**src/rtl/mannix_mem_arb.sv**
```systemverilog
// mannix_mem_arb: N-client read arbiter for the mannix memory farm.
// Fixed priority with starvation escape or round-robin selection, one
// memory read port, in-order response routing via a tag FIFO.
module mannix_mem_arb #(
    parameter int NUM_CLIENTS     = 5,
    parameter int ADDR_WIDTH      = 19,
    parameter int DATA_WIDTH      = 32,
    parameter int MAX_OUTSTANDING = 4,
    parameter int STARVE_LIMIT    = 15,
    parameter int IDX_W           = $clog2(NUM_CLIENTS)
) (
    input  logic                              clk,
    input  logic                              rst,
    input  logic                              cfg_mode,
    input  logic [IDX_W-1:0]                  cfg_prio_client,
    input  logic [NUM_CLIENTS-1:0]            cl_req,
    input  logic [NUM_CLIENTS*ADDR_WIDTH-1:0] cl_addr,
    output logic [NUM_CLIENTS-1:0]            cl_gnt,
    output logic [NUM_CLIENTS-1:0]            cl_rvalid,
    output logic [DATA_WIDTH-1:0]             cl_rdata,
    output logic                              mem_req,
    output logic [ADDR_WIDTH-1:0]             mem_addr,
    input  logic                              mem_gnt,
    input  logic                              mem_rvalid,
    input  logic [DATA_WIDTH-1:0]             mem_rdata,
    output logic                              busy,
    output logic                              err_unexp_rsp
);

    localparam int PTR_W = (MAX_OUTSTANDING > 1) ? $clog2(MAX_OUTSTANDING) : 1;
    localparam int CNT_W = $clog2(MAX_OUTSTANDING + 1);

    typedef enum logic {
        ST_ARB,
        ST_ISSUE
    } state_t;

    state_t                  state_q, state_d;
    logic [IDX_W-1:0]        win_id_q, win_id_d;
    logic [ADDR_WIDTH-1:0]   addr_q, addr_d;
    logic [IDX_W-1:0]        rr_ptr_q;
    logic [7:0]              wait_q [NUM_CLIENTS];
    logic [IDX_W-1:0]        tag_mem_q [MAX_OUTSTANDING];
    logic [PTR_W-1:0]        wr_ptr_q, rd_ptr_q;
    logic [CNT_W-1:0]        count_q;
    logic                    err_q;

    logic                    fifo_full, fifo_empty;
    logic                    push, pop;
    logic [IDX_W-1:0]        sel_fixed, sel_rr, win_sel;
    logic [NUM_CLIENTS-1:0]  prio_shift;

    assign fifo_full  = (count_q == CNT_W'(MAX_OUTSTANDING));
    assign fifo_empty = (count_q == '0);
    assign push       = mem_req && mem_gnt;
    assign pop        = mem_rvalid && !fifo_empty;
    // Shifting past the top yields zero, so an out-of-range priority index
    // simply never requests and falls through to lowest-index selection.
    assign prio_shift = cl_req >> cfg_prio_client;

    // Candidate winners for both modes
    always_comb begin
        logic found;
        int unsigned idx;
        sel_fixed = '0;
        found     = 1'b0;
        for (int unsigned i = 0; i < NUM_CLIENTS; i++) begin
            if (!found && cl_req[i] && (wait_q[i] >= 8'(STARVE_LIMIT))) begin
                sel_fixed = IDX_W'(i);
                found     = 1'b1;
            end
        end
        if (!found && prio_shift[0]) begin
            sel_fixed = cfg_prio_client;
            found     = 1'b1;
        end
        for (int unsigned i = 0; i < NUM_CLIENTS; i++) begin
            if (!found && cl_req[i]) begin
                sel_fixed = IDX_W'(i);
                found     = 1'b1;
            end
        end
        sel_rr = '0;
        found  = 1'b0;
        for (int unsigned k = 1; k <= NUM_CLIENTS; k++) begin
            idx = (32'(rr_ptr_q) + k) % NUM_CLIENTS;
            if (!found && cl_req[idx]) begin
                sel_rr = IDX_W'(idx);
                found  = 1'b1;
            end
        end
        win_sel = cfg_mode ? sel_rr : sel_fixed;
    end

    // State, winner and address registers
    always_ff @(posedge clk) begin
        if (rst) begin
            state_q  <= ST_ARB;
            win_id_q <= '0;
            addr_q   <= '0;
        end else begin
            state_q  <= state_d;
            win_id_q <= win_id_d;
            addr_q   <= addr_d;
        end
    end

    // Next-state: select in ARB, hold request in ISSUE until accepted
    always_comb begin
        state_d  = state_q;
        win_id_d = win_id_q;
        addr_d   = addr_q;
        case (state_q)
            ST_ARB: begin
                if ((|cl_req) && !fifo_full) begin
                    win_id_d = win_sel;
                    addr_d   = cl_addr[win_sel*ADDR_WIDTH +: ADDR_WIDTH];
                    state_d  = ST_ISSUE;
                end
            end
            ST_ISSUE: begin
                if (mem_gnt) begin
                    state_d = ST_ARB;
                end
            end
            default: state_d = ST_ARB;
        endcase
    end

    // Outputs: memory request, grant pulse, response routing, status
    always_comb begin
        mem_req   = (state_q == ST_ISSUE);
        mem_addr  = addr_q;
        cl_gnt    = '0;
        if (mem_req && mem_gnt) begin
            cl_gnt[win_id_q] = 1'b1;
        end
        cl_rvalid = '0;
        if (pop) begin
            cl_rvalid[tag_mem_q[rd_ptr_q]] = 1'b1;
        end
        cl_rdata      = mem_rdata;
        busy          = (state_q == ST_ISSUE) || !fifo_empty;
        err_unexp_rsp = err_q;
    end

    // Tag FIFO pointers and occupancy; simultaneous push and pop both apply
    always_ff @(posedge clk) begin
        if (rst) begin
            wr_ptr_q <= '0;
            rd_ptr_q <= '0;
            count_q  <= '0;
        end else begin
            if (push) begin
                wr_ptr_q <= (wr_ptr_q == PTR_W'(MAX_OUTSTANDING - 1)) ? '0 : wr_ptr_q + 1'b1;
            end
            if (pop) begin
                rd_ptr_q <= (rd_ptr_q == PTR_W'(MAX_OUTSTANDING - 1)) ? '0 : rd_ptr_q + 1'b1;
            end
            if (push && !pop) begin
                count_q <= count_q + 1'b1;
            end else if (pop && !push) begin
                count_q <= count_q - 1'b1;
            end
        end
    end

    // Tag FIFO storage
    always_ff @(posedge clk) begin
        if (push) begin
            tag_mem_q[wr_ptr_q] <= win_id_q;
        end
    end

    // Saturating per-client wait counters and round-robin pointer
    always_ff @(posedge clk) begin
        if (rst) begin
            rr_ptr_q <= IDX_W'(NUM_CLIENTS - 1);
            for (int unsigned i = 0; i < NUM_CLIENTS; i++) begin
                wait_q[i] <= '0;
            end
        end else begin
            if (push) begin
                rr_ptr_q <= win_id_q;
            end
            for (int unsigned i = 0; i < NUM_CLIENTS; i++) begin
                if (!cl_req[i] || cl_gnt[i]) begin
                    wait_q[i] <= '0;
                end else if (!((state_q == ST_ISSUE) && (win_id_q == IDX_W'(i)))
                             && (wait_q[i] != '1)) begin
                    wait_q[i] <= wait_q[i] + 1'b1;
                end
            end
        end
    end

    // Sticky flag for responses arriving with nothing outstanding
    always_ff @(posedge clk) begin
        if (rst) begin
            err_q <= 1'b0;
        end else if (mem_rvalid && fifo_empty) begin
            err_q <= 1'b1;
        end
    end

endmodule
```
**config.mk**
```make
export PLATFORM = ihp-sg13g2
export DESIGN_NAME = mannix_mem_arb
export DESIGN_NICKNAME = d
export VERILOG_FILES = /design/src/rtl/mannix_mem_arb.sv
export SDC_FILE = /design/constraint.sdc
export NUM_CORES = 1
export LEC_CHECK = 0
export BUFFER_PORTS_ARGS = -buffer_cell sg13g2_buf_2
export CORE_MARGIN = 18
export CORE_UTILIZATION = 45
export DETAILED_ROUTE_END_ITERATION = 10
export HOLD_SLACK_MARGIN = 0.08
export PLACE_DENSITY_LB_ADDON = 0.1
export REMOVE_ABC_BUFFERS = 1
export SETUP_SLACK_MARGIN = 0.4
export SLEW_MARGIN = 20
export SYNTH_ARGS = -nofsm -noshare
export SYNTH_HDL_FRONTEND = slang
export SYNTH_SLANG_ARGS = --single-unit
export TNS_END_PERCENT = 100
```
**constraint.sdc**
```tcl
create_clock -name clk -period 2.3 [get_ports clk]
set_clock_uncertainty 0.15 [all_clocks]
set_input_delay 0.46 -clock clk [delete_from_list [all_inputs] [get_ports clk]]
set_output_delay 0.46 -clock clk [all_outputs]
set_load 0.01 [all_outputs]
```
# Yosys cells after proc, flatten, opt, wreduce, memory -nomap -nowiden
# Memories as Yosys holds them, arrays and structs flattened. A register that Yosys moved wholly into a read port is not among the register bits.
# Index checks and enable logic that the tools add are counted.
# W data, S select, Z words.
word_totals:
  reg_bits: 34
  ramBits: 52
  input_bits: 140
  output_inout_bits: 64
  elab_cells: 249
  n_memories: 2
memory_table:
  columns: ["memory", "words", "word_bits", "read_ports", "rd_ports_with_merged_regs", "wr", "line_no", "source"]
  rows:
  - ["wait_q", 5, 8, 5, 0, 5, "42", "logic [7:0] wait_q [NUM_CLIENTS];"]
  - ["tag_mem_q", 4, 3, 1, 1, 1, "43", "logic [IDX_W-1:0] tag_mem_q [MAX_OUTSTANDING];"]
classes:
  addsub: 14
  n_mul: 1
  n_div: 5
  magnitude_cmp: 14
  eq_ne: 12
  shift: 2
  muxes: 104
  n_bitwise: 11
  reduce_logical: 76
op_table:
  columns: ["cell", "count"]
  rows:
  - ["$lt A32 B4 Y1 const B", 5]
  - ["$mod A32 B3 Y32 const B", 5]
  - ["$shiftx A95 B9 Y19", 1]
  - ["$mux W8", 10]
  - ["$mux W1", 63]
  - ["$mux W3", 17]
  - ["$add A8 B1 Y8 const B", 5]
  - ["$ge A8 B4 Y1 const B", 5]
  - ["$ne A8 B8 Y1 const B", 5]
  - ["$logic_and A1 B1 Y1", 37]
  - ["$logic_not A1 Y1", 28]
  - ["$bmux W1 S3", 5]
  - ["$mux W5", 2]
  - ["$or A1 B1 Y1", 10]
  - ["$add A3 B2 Y4 const B", 2]
  - ["$add A3 B3 Y4 const B", 2]
  - ["$lt A3 B4 Y1 const B", 2]
  - ["$mul A3 B5 Y8 const B", 1]
  - ["$mux W2", 4]
  - ["$demux W1 S3", 2]
  - ["$eq A3 B2 Y1 const B", 2]
  - ["$eq A3 B3 Y1 const B", 2]
  - ["$ge A3 B1 Y1 const B", 2]
  - ["$logic_not A3 Y1", 2]
  - ["other kinds (13)", 20]

# Logic depth before layout (Yosys ltp)
# Gate-level depths: netlist (run 1).
# An unclocked memory read counts as a cell.
depth:
  ltp_word: 41
  mapped_depth: 14
  depth_no_buf: 9

# Least setup slack after synthesis (run 1)
# Ideal clock, no wire load.
synth_timing:
  kind: "input to register"
  start: "in cl_req[2]"
  end: "reg addr_q[0], in the netlist mem_addr[0]"
  arrival_ps: 1770
  required_ps: 2027
  slack_ps: 257
  stages: 13
  path_cell_list: "buf_2 -> mux2_1 -> nand2_1 -> nand3b_1 -> buf_1 -> a221oi_1 -> o21ai_1 -> a22oi_1 -> buf_4 -> buf_8 -> mux2_1 -> o21ai_1 -> a21oi_1"
synth_via:
  elab_chain_cells: 32
synth_lines:
  columns: ["element", "line_no", "source"]
  rows:
  - ["start: declaration", "16", "input logic [NUM_CLIENTS-1:0] cl_req,"]
  - ["$logic_and A1 B1 Y1 (2 in series)", "68", "if (!found && cl_req[i] && (wait_q[i] >= 8'(STARVE_LIMIT))) begin"]
  - ["$mux W1", "68", null]
  - ["$logic_not A1 Y1", "68", null]
  - ["$logic_and A1 B1 Y1 (2 in series)", "68", null]
  - ["$mux W1", "68", null]
  - ["$logic_not A1 Y1", "68", null]
  - ["$logic_and A1 B1 Y1 (2 in series)", "68", null]
  - ["$mux W1", "68", null]
  - ["[13 not listed]", null, null]
  - ["$logic_and A1 B1 Y1", "78", "if (!found && cl_req[i]) begin"]
  - ["$mux W1", "78", null]
  - ["$logic_not A1 Y1", "78", null]
  - ["$logic_and A1 B1 Y1", "78", null]
  - ["$mux W3", "78", null]
  - ["$mux W3", "92", "win_sel = cfg_mode ? sel_rr : sel_fixed;"]
  - ["$mul A3 B5 Y8", "117", "addr_d = cl_addr[win_sel*ADDR_WIDTH +: ADDR_WIDTH];"]
  - ["$shiftx A95 B9 Y19", "117", null]
  - ["end signal: assignment", "104", "addr_q <= addr_d;"]
  - ["end: declaration", "40", "logic [ADDR_WIDTH-1:0] addr_q, addr_d;"]
# Several ways; a longest one is shown, not always the timed one. The select of a mux whose other input is x is not followed.
# A chain may end at the register's enable or synchronous reset.

# Worst setup path after layout (run 1)
layout_timing:
  start: "reg rr_ptr_q[2]"
  end: "reg addr_q[17], in the netlist mem_addr[17]"
layout_via:
  elab_chain_cells: 20
layout_lines:
  columns: ["element", "line_no", "source"]
  rows:
  - ["start: declaration", "41", "logic [IDX_W-1:0] rr_ptr_q;"]
  - ["start signal: assignment", "178", "rr_ptr_q <= IDX_W'(NUM_CLIENTS - 1);"]
  - ["start signal: assignment", "184", "rr_ptr_q <= win_id_q;"]
  - ["$add A3 B1 Y4", "86", "idx = (32'(rr_ptr_q) + k) % NUM_CLIENTS;"]
  - ["$mod A32 B3 Y32", "86", null]
  - ["$bmux W1 S3", "87", "if (!found && cl_req[idx]) begin"]
  - ["$mux W1 (implied by the code)", "87", null]
  - ["$mux W1", "87", null]
  - ["$logic_not A1 Y1", "87", null]
  - ["$logic_and A1 B1 Y1", "87", null]
  - ["$mux W1", "87", null]
  - ["[4 not listed]", null, null]
  - ["$logic_and A1 B1 Y1", "87", null]
  - ["$mux W1", "87", null]
  - ["$logic_not A1 Y1", "87", null]
  - ["$logic_and A1 B1 Y1", "87", null]
  - ["$mux W3 *", "87", null]
  - ["$mux W3 *", "92", null]
  - ["$mul A3 B5 Y8 *", "117", null]
  - ["$shiftx A95 B9 Y19 *", "117", null]
# Every way passes the cells marked *; elsewhere a longest branch is shown, timed or not. The select of a mux whose other input is x is not followed.

==> flow_metrics.env, run 1 <==
export IMPL_place_ws_ns=-0.03112
export IMPL_insertion_delay_ns=0.31
export IMPL_fin_cells=1028
export IMPL_yosys_cell_count_top_type="nor2_1"
export IMPL_yosysWarnings=1
export IMPL_dp_cells=975
export IMPL_r2r_slack_ns=0.19
export IMPL_drc=0
export IMPL_num_fill_cells=1324
export IMPL_worst_setup_path_end_kind="flop"
export IMPL_pwr_share_clk=0.329
export IMPL_grt_max_degree=17
export IMPL_synth_ff_type="dfrbpq_1"
export IMPL_finalHoldViolCount=0
export IMPL_internal_power_w=0.003739
export IMPL_period_share=0.9155
export IMPL_arrival_ns=2.13
export IMPL_grt_pass1_vias=6203
export IMPL_relSlewSlack=0.8727
export IMPL_path_delay_family="compound AO/OA/AOI/OAI gates"
export IMPL_min_path_cells=2
export IMPL_taps=0
export IMPL_layout_setup_ws_ns=0.1943
export IMPL_cts_buffers=17
export IMPL_drive_above_1_share=0.2140
export IMPL_setup_violations=0
export IMPL_maxUsedRoutingLayer="Metal5"
export IMPL_outcome="complete, but fails checks"
export IMPL_num_io_pins=204
export IMPL_synthDominantCellAreaShare=0.3925
export IMPL_comb_power_share=0.180
export IMPL_finalMaxSlewViolations=0
export IMPL_wl_per_cell_microns=25.48
export IMPL_syn2layout_area_growth_pct=29.14
export IMPL_gp_congestion=0.6492
export IMPL_drt_metal2_wl_microns=13370
export IMPL_power_share_sequential=0.491
export IMPL_critPathMaxFanout=6
export IMPL_grtUsageTotal=0.09649
export IMPL_violations="max-fanout violations"
export IMPL_cts_tree="done"
export IMPL_num_rows=41
export IMPL_worstHoldEndpoint="err_unexp_rsp$_SDFFE_PP0P_"
export IMPL_diodes=0
export IMPL_die_w_microns=192.2
export IMPL_postSynthAreaPerCell_sq_um=14.65
export IMPL_grt_first_pass_wirelength_microns=40730
export IMPL_drt_wl_total_microns=26190
export IMPL_cts_sinks=88
export IMPL_p_per_area_mw_per_mm2=330.3
export IMPL_synth_yosys_seq_area_share=0.3925
export IMPL_clockBufferDepth=2
export IMPL_crit_chain="buf_8, buf_1, mux2_1, mux2_1, or2_1, o21ai_1, a221oi_1, a22oi_1, buf_2, buf_8, buf_8, mux2_1, o21ai_1, a21oi_1"
export IMPL_syn_cell_area_sq_mm=0.01098
export IMPL_r2r_worst_path_cells=14
export IMPL_port_buffers=139
export IMPL_nets=1162
export IMPL_coreArea_sq_mm=0.02410
export IMPL_worst_pin_slew_ns=0.3192
export IMPL_vias=5936
export IMPL_power_switching_w=0.0009464
export IMPL_cp_num_buf_inv=5
export IMPL_fp_dieH_microns=192.2
export IMPL_power_leakage_nw=707.4
export IMPL_yosys_top_cells_count="nor2_1, dfrbpq_1, o21ai_1"
export IMPL_netSwitchingFraction=0.2020
export IMPL_die_area_sq_mm=0.03695
export IMPL_rr_endpoint="mem_addr[17]$_SDFFE_PP0P_"
export IMPL_rsz0062_at_grt="yes"
export IMPL_wl_metal3_microns=11750
export IMPL_vdd_drop_max_v=0.005949
export IMPL_drt_iter0_markers=260
export IMPL_syn_inst=750
export IMPL_yosys_top_cells_area="dfrbpq_1, mux2_1, nor2_1, o21ai_1, a21oi_1"
export IMPL_hp_start="err_unexp_rsp$_SDFFE_PP0P_"
export IMPL_period_needed_ns=2.106
export IMPL_hp_class="reg2reg"
export IMPL_antenna_found_initial=0
export IMPL_maxCapViolCount=0
export IMPL_dp_final_hpwl_microns=21230
export IMPL_ant_nets=0
export IMPL_start_kind="flop"
export IMPL_crit_path_max_incr_delay_ns=0.24
export IMPL_critPathSlowestCell="dfrbpq_2"
export IMPL_wl_metal4_microns=788
export IMPL_root_buffer="buf_8"
export IMPL_firstDrtPassIters=5
export IMPL_crit_required_ns=2.33
export IMPL_r2r_start="rr_ptr_q[2]$_SDFFE_PP1P_"
export IMPL_ys_types=34
export IMPL_worst_setup_path_type="reg2reg"
export IMPL_viasPerCell=5.774
export IMPL_clk_pin_slew_ns=0.03
export IMPL_max_freq_mhz=474.9
export IMPL_grt_overflow=0
export IMPL_synth_seq_cells=88
export IMPL_initial_utilization=0.4557
export IMPL_yosysTopAreaCell="dfrbpq_1"
export IMPL_h_tree_depth=4
export IMPL_drv_fanout=1
[cell usage in the layout (no fill, tap or decap), types with 4 or more instances in the layout]
cell and count:
nor3_1 10, nor2_1 92, xnor2_1 15, tiehi 88, buf_1 70, nor2b_1 16, or3_1 4, buf_16 19
and3_1 6, and2_1 13, buf_2 155, a22oi_1 11, or2_1 6, nand2_1 45, nand2b_1 33, a21oi_1 48
dfrbpq_1 85, o21ai_1 68, a221oi_1 29, nand3_1 23, nor4_1 6, buf_8 21, and4_1 4, nand2_2 4
inv_1 50, a21o_1 8, xor2_1 22, mux2_1 41, nand4_1 8
[repair_timing]
action / CTS / global route
endpoints found under the setup margin: 27 / 29
pin swaps: 14 / 21
hold buffers: 0 / 0
setup buffers: 20 / 8
resized for setup: 35 / 33
[sequential cells by signal, summed over array words and instances (netlist names), named ones only]
| signal | count |
|---|---|
| mem_req | 1 |
| mem_addr | 19 |
| tag_mem_q | 12 |
| win_id_q | 3 |
| err_unexp_rsp | 1 |
| count_q | 3 |
| wr_ptr_q | 2 |
| wait_q | 40 |
| rr_ptr_q | 3 |
| rd_ptr_q | 2 |
[layout make-up]
type,count,area (sq um),area share
Timing Repair Buffer,249,2537,0.1788
Clock inverter,8,43.55,0.003070
Sequential cell,88,4316,0.3043
Tie cell,88,638.7,0.04502
Inverter,43,235.9,0.01663
Multi-Input combinational cell,535,5665,0.3993
Clock buffer,17,749.3,0.05283
[routing by layer]
layer / global-route usage / up-vias
Metal5: 0.003540 / -
Metal3: 0.1578 / 183
Metal1: - / 3081
Metal4: 0.002181 / 20
Metal2: 0.2297 / 2652
[power by group through the flow]
stage	Clock, W	Combinational [W]	Sequential (W)
2_1_floorplan	0	0.000426	0.00232
3_3_place_gp	0	0.000719	0.00232
3_5_place_dp	0	0.000733	0.00232
4_1_cts	0.00157	0.000780	0.00230
5_1_grt	0.00164	0.000922	0.00231
6_report	0.00154	0.000841	0.00230
[how the worst max path moves through the flow]
stage,from,end,depth (start not counted)
6_report,rr_ptr_q[2]$_SDFFE_PP1P_,mem_addr[17]$_SDFFE_PP0P_,14
5_1_grt,wait_q[2][1]$_SDFFCE_PN0P_,mem_addr[17]$_SDFFE_PP0P_,13
4_1_cts,rr_ptr_q[2]$_SDFFE_PP1P_,mem_addr[15]$_SDFFE_PP0P_,14
3_5_place_dp,cl_req[0],mem_addr[4]$_SDFFE_PP0P_,13
3_3_place_gp,cl_req[0],mem_addr[6]$_SDFFE_PP0P_,13
2_1_floorplan,rr_ptr_q[2]$_SDFFE_PP1P_,mem_addr[0]$_SDFFE_PP0P_,9
[kinds of logic after synthesis]
kind of cell / Yosys count / synth area share
other cells: 1 / 0.0006607
flops: 88 / 0.3925
simple gates: 287 / 0.2233
xor+xnor: 37 / 0.04890
mux: 45 / 0.07978
buf+inv: 126 / 0.09895
compound gates: 166 / 0.1559
[worst register-to-register path, stage by stage (launching register included)]
cell and delay, ns:
dfrbpq_2 0.24, buf_8 0.10, buf_1 0.07, mux2_1 0.17, mux2_1 0.16, or2_1 0.14
o21ai_1 0.13, a221oi_1 0.11, a22oi_1 0.10, buf_2 0.12, buf_8 0.10, buf_8 0.08
mux2_1 0.16, o21ai_1 0.12, a21oi_1 0.05
[through the flow]
step                      total power, W  cell area, sq um  hold slack [ns]  setup TNS [ns]  utilization
after floorplan                 0.002746             10760           0.1125          -22.58            -
after global placement          0.003035             12760           0.1234               0       0.5295
after detailed placement        0.003052             12760           0.1393        -0.08936       0.5295
after CTS                       0.004655             13890           0.1475               0       0.5764
after global routing            0.004876             14190           0.1674               0       0.5885
final                           0.004686             14190           0.1424               0       0.5885
(Power assumes the default switching activity.)
==> inputs of run 2 (changes only) <==
==> constraint.sdc (replaced) <==
create_clock -name clk -period 2.3 [get_ports clk]
set_clock_uncertainty 0.15 [all_clocks]
set_input_delay 0.115 -clock clk [delete_from_list [all_inputs] [get_ports clk]]
set_output_delay 0.115 -clock clk [all_outputs]
set_load 0.01 [all_outputs]
==> flow_metrics.env, run 2 (synthesized netlist as in run 1, its figures left out) <==
export IMPL_num_rows=41
export IMPL_nets=1252
export IMPL_finalInstanceArea_sq_mm=0.01567
export IMPL_diodes=0
export IMPL_grtUsageTotal=0.1113
export IMPL_period_share=0.9710
export IMPL_worst_setup_path_type="reg2reg"
export IMPL_drive_above_1_share=0.1887
export IMPL_start_kind="flop"
export IMPL_critPathMaxFanout=7
export IMPL_crit_required_ns=2.32
export IMPL_setup_violations=0
export IMPL_die_area_sq_mm=0.03695
export IMPL_netSwitchingFraction=0.2063
export IMPL_grt_first_pass_wirelength_microns=45960
export IMPL_power_leakage_nw=657.3
export IMPL_gp_congestion=0.6408
export IMPL_final_cell_mix="buf_2, dlygate4sd3_1, nor2_1, tiehi, dfrbpq_1"
export IMPL_viasPerCell=5.972
export IMPL_place_ws_ns=-0.06190
export IMPL_rsz0062_at_grt="yes"
export IMPL_ant_nets=0
export IMPL_cts_buffers=17
export IMPL_largest_register_ffs=40
export IMPL_layout_setup_ws_ns=0.06678
export IMPL_num_io_pins=204
export IMPL_cts_sinks=88
export IMPL_port_buffers=139
export IMPL_violations="max-fanout violations"
export IMPL_grt_overflow=0
export IMPL_relSlewSlack=0.8711
export IMPL_regMostFlops="wait_q"
export IMPL_grt_pass1_vias=6519
export IMPL_coreArea_sq_mm=0.02410
export IMPL_hp_class="in2out"
export IMPL_drv_fanout=1
export IMPL_cpMostUsedCell="buf_8"
export IMPL_layout_commonest_cell="buf_2"
export IMPL_insertion_delay_ns=0.31
export IMPL_vdd_drop_max_v=0.004784
export IMPL_clk_pin_slew_ns=0.03
export IMPL_root_buffer="buf_8"
export IMPL_p_per_area_mw_per_mm2=306.8
export IMPL_worst_setup_path_end_kind="flop"
export IMPL_cts_tree="done"
export IMPL_power_switching_w=0.0009917
export IMPL_power_share_sequential=0.479
export IMPL_crit_chain="buf_8, buf_8, nor2b_1, a22oi_1, a221oi_1, buf_2, buf_1, a21o_1, o21ai_1, a22oi_1, buf_4, buf_2, buf_8, buf_8, mux2_1, o21ai_1, a21oi_1"
export IMPL_arrival_ns=2.25
export IMPL_fp_dieH_microns=192.2
export IMPL_drt_wl_total_microns=31560
export IMPL_internal_power_w=0.003815
export IMPL_drc=0
export IMPL_vias=6677
export IMPL_antenna_found_initial=0
export IMPL_wl_per_cell_microns=28.23
export IMPL_initial_utilization=0.4557
export IMPL_pwr_share_clk=0.321
export IMPL_die_w_microns=192.2
export IMPL_outcome="complete, but fails checks"
export IMPL_max_freq_mhz=447.8
export IMPL_crit_path_max_incr_delay_ns=0.22
export IMPL_firstDrtPassIters=5
export IMPL_worst_pin_slew_ns=0.3233
export IMPL_syn2layout_area_growth_pct=42.65
export IMPL_clockBufferDepth=2
export IMPL_h_tree_depth=4
export IMPL_dp_final_hpwl_microns=20800
export IMPL_maxCapViolCount=0
export IMPL_finalMaxSlewViolations=0
export IMPL_grt_max_degree=17
export IMPL_dpl_cell_area_sq_mm=0.01252
export IMPL_period_needed_ns=2.233
export IMPL_finalHoldViolCount=0
export IMPL_taps=0
export IMPL_drt_iter0_markers=458
export IMPL_critPathSlowestCell="dfrbpq_2"
export IMPL_comb_power_share=0.200
run 2: changes by cell type in the layout (fill, tap and decap cells not counted), sizes merged:
| cell | before | now |
|---|---|---|
| dlygate4sd3 | 0 | 98 |
| buf | 266 | 258 |
run 2: power by group through the flow:
stage / registers [W] / logic (W) / clock network, W
floorplan: 0.00232 / 0.000426 / 0
global placement: 0.00231 / 0.000681 / 0
detailed placement: 0.00232 / 0.000693 / 0
CTS: 0.00230 / 0.000872 / 0.00157
global route: 0.00231 / 0.00104 / 0.00164
finish: 0.00230 / 0.000962 / 0.00154
run 2: cell type report:
type / instances / area [sq um]
fill: 1173 / 8433
sequential: 88 / 4316
clock buffer: 17 / 749.3
timing repair buffer: 339 / 4059
clock inverter: 8 / 43.55
multi-input combinational: 535 / 5628
inverter: 43 / 234.1
tie: 88 / 638.7
run 2: layer usage:
| layer | share of wire | track usage | vias to the layer above | routed length, microns |
|---|---|---|---|---|
| Metal5 | 0.0077 | 0.002775 | - | 244 |
| Metal4 | 0.072 | 0.01236 | 18 | 2262 |
| Metal1 | - | - | 3255 | - |
| Metal2 | 0.50 | 0.2727 | 3087 | 15840 |
| Metal3 | 0.42 | 0.1696 | 317 | 13210 |
run 2: what timing repair did:
| item | in CTS | in global routing |
|---|---|---|
| setup buffers | 21 | 15 |
| endpoints found under the hold margin | 33 | 1 |
| hold buffers | 96 | 2 |
| cloned | 0 | 0 |
| gates resized for setup | 42 | 28 |
| endpoints found under the setup margin | 20 | 20 |
| pin swaps | 24 | 21 |
run 2: worst paths after layout:
path / start / end / slack (ns) / cells past startpoint
hold / removal: mem_rdata[12] / cl_rdata[12] / 0.08 / 0
setup reg to reg: rr_ptr_q[2]$_SDFFE_PP1P_ / mem_addr[10]$_SDFFE_PP0P_ / 0.07 / 17
setup / recovery: rr_ptr_q[2]$_SDFFE_PP1P_ / mem_addr[10]$_SDFFE_PP0P_ / 0.07 / 17
hold reg to reg: err_unexp_rsp$_SDFFE_PP0P_ / err_unexp_rsp$_SDFFE_PP0P_ / 0.14 / 2
run 2: metrics by stage:
step / power, W / cells / utilization / TNS (ns) / hold slack (ns)
floorplan: 0.002746 / 754 / - / -22.24 / 0.01772
global placement: 0.002995 / 958 / 0.5193 / 0 / 0.08037
detailed placement: 0.003013 / 959 / 0.5196 / -0.2154 / 0.08037
CTS: 0.004745 / 1101 / 0.6363 / 0 / -0.01160
global route: 0.004990 / 1118 / 0.6501 / -0.1912 / 0.08040
finish: 0.004807 / 1118 / 0.6501 / 0 / 0.08013
run 2: critical path: cells and delay by family (launching register included):
family                 cells  cell delay, ns
flip-flops                 1            0.22
AO/OA/AOI/OAI              7            0.74
AND/OR/NAND/NOR            1            0.06
buffers and inverters      8            0.77
multiplexers               1            0.17
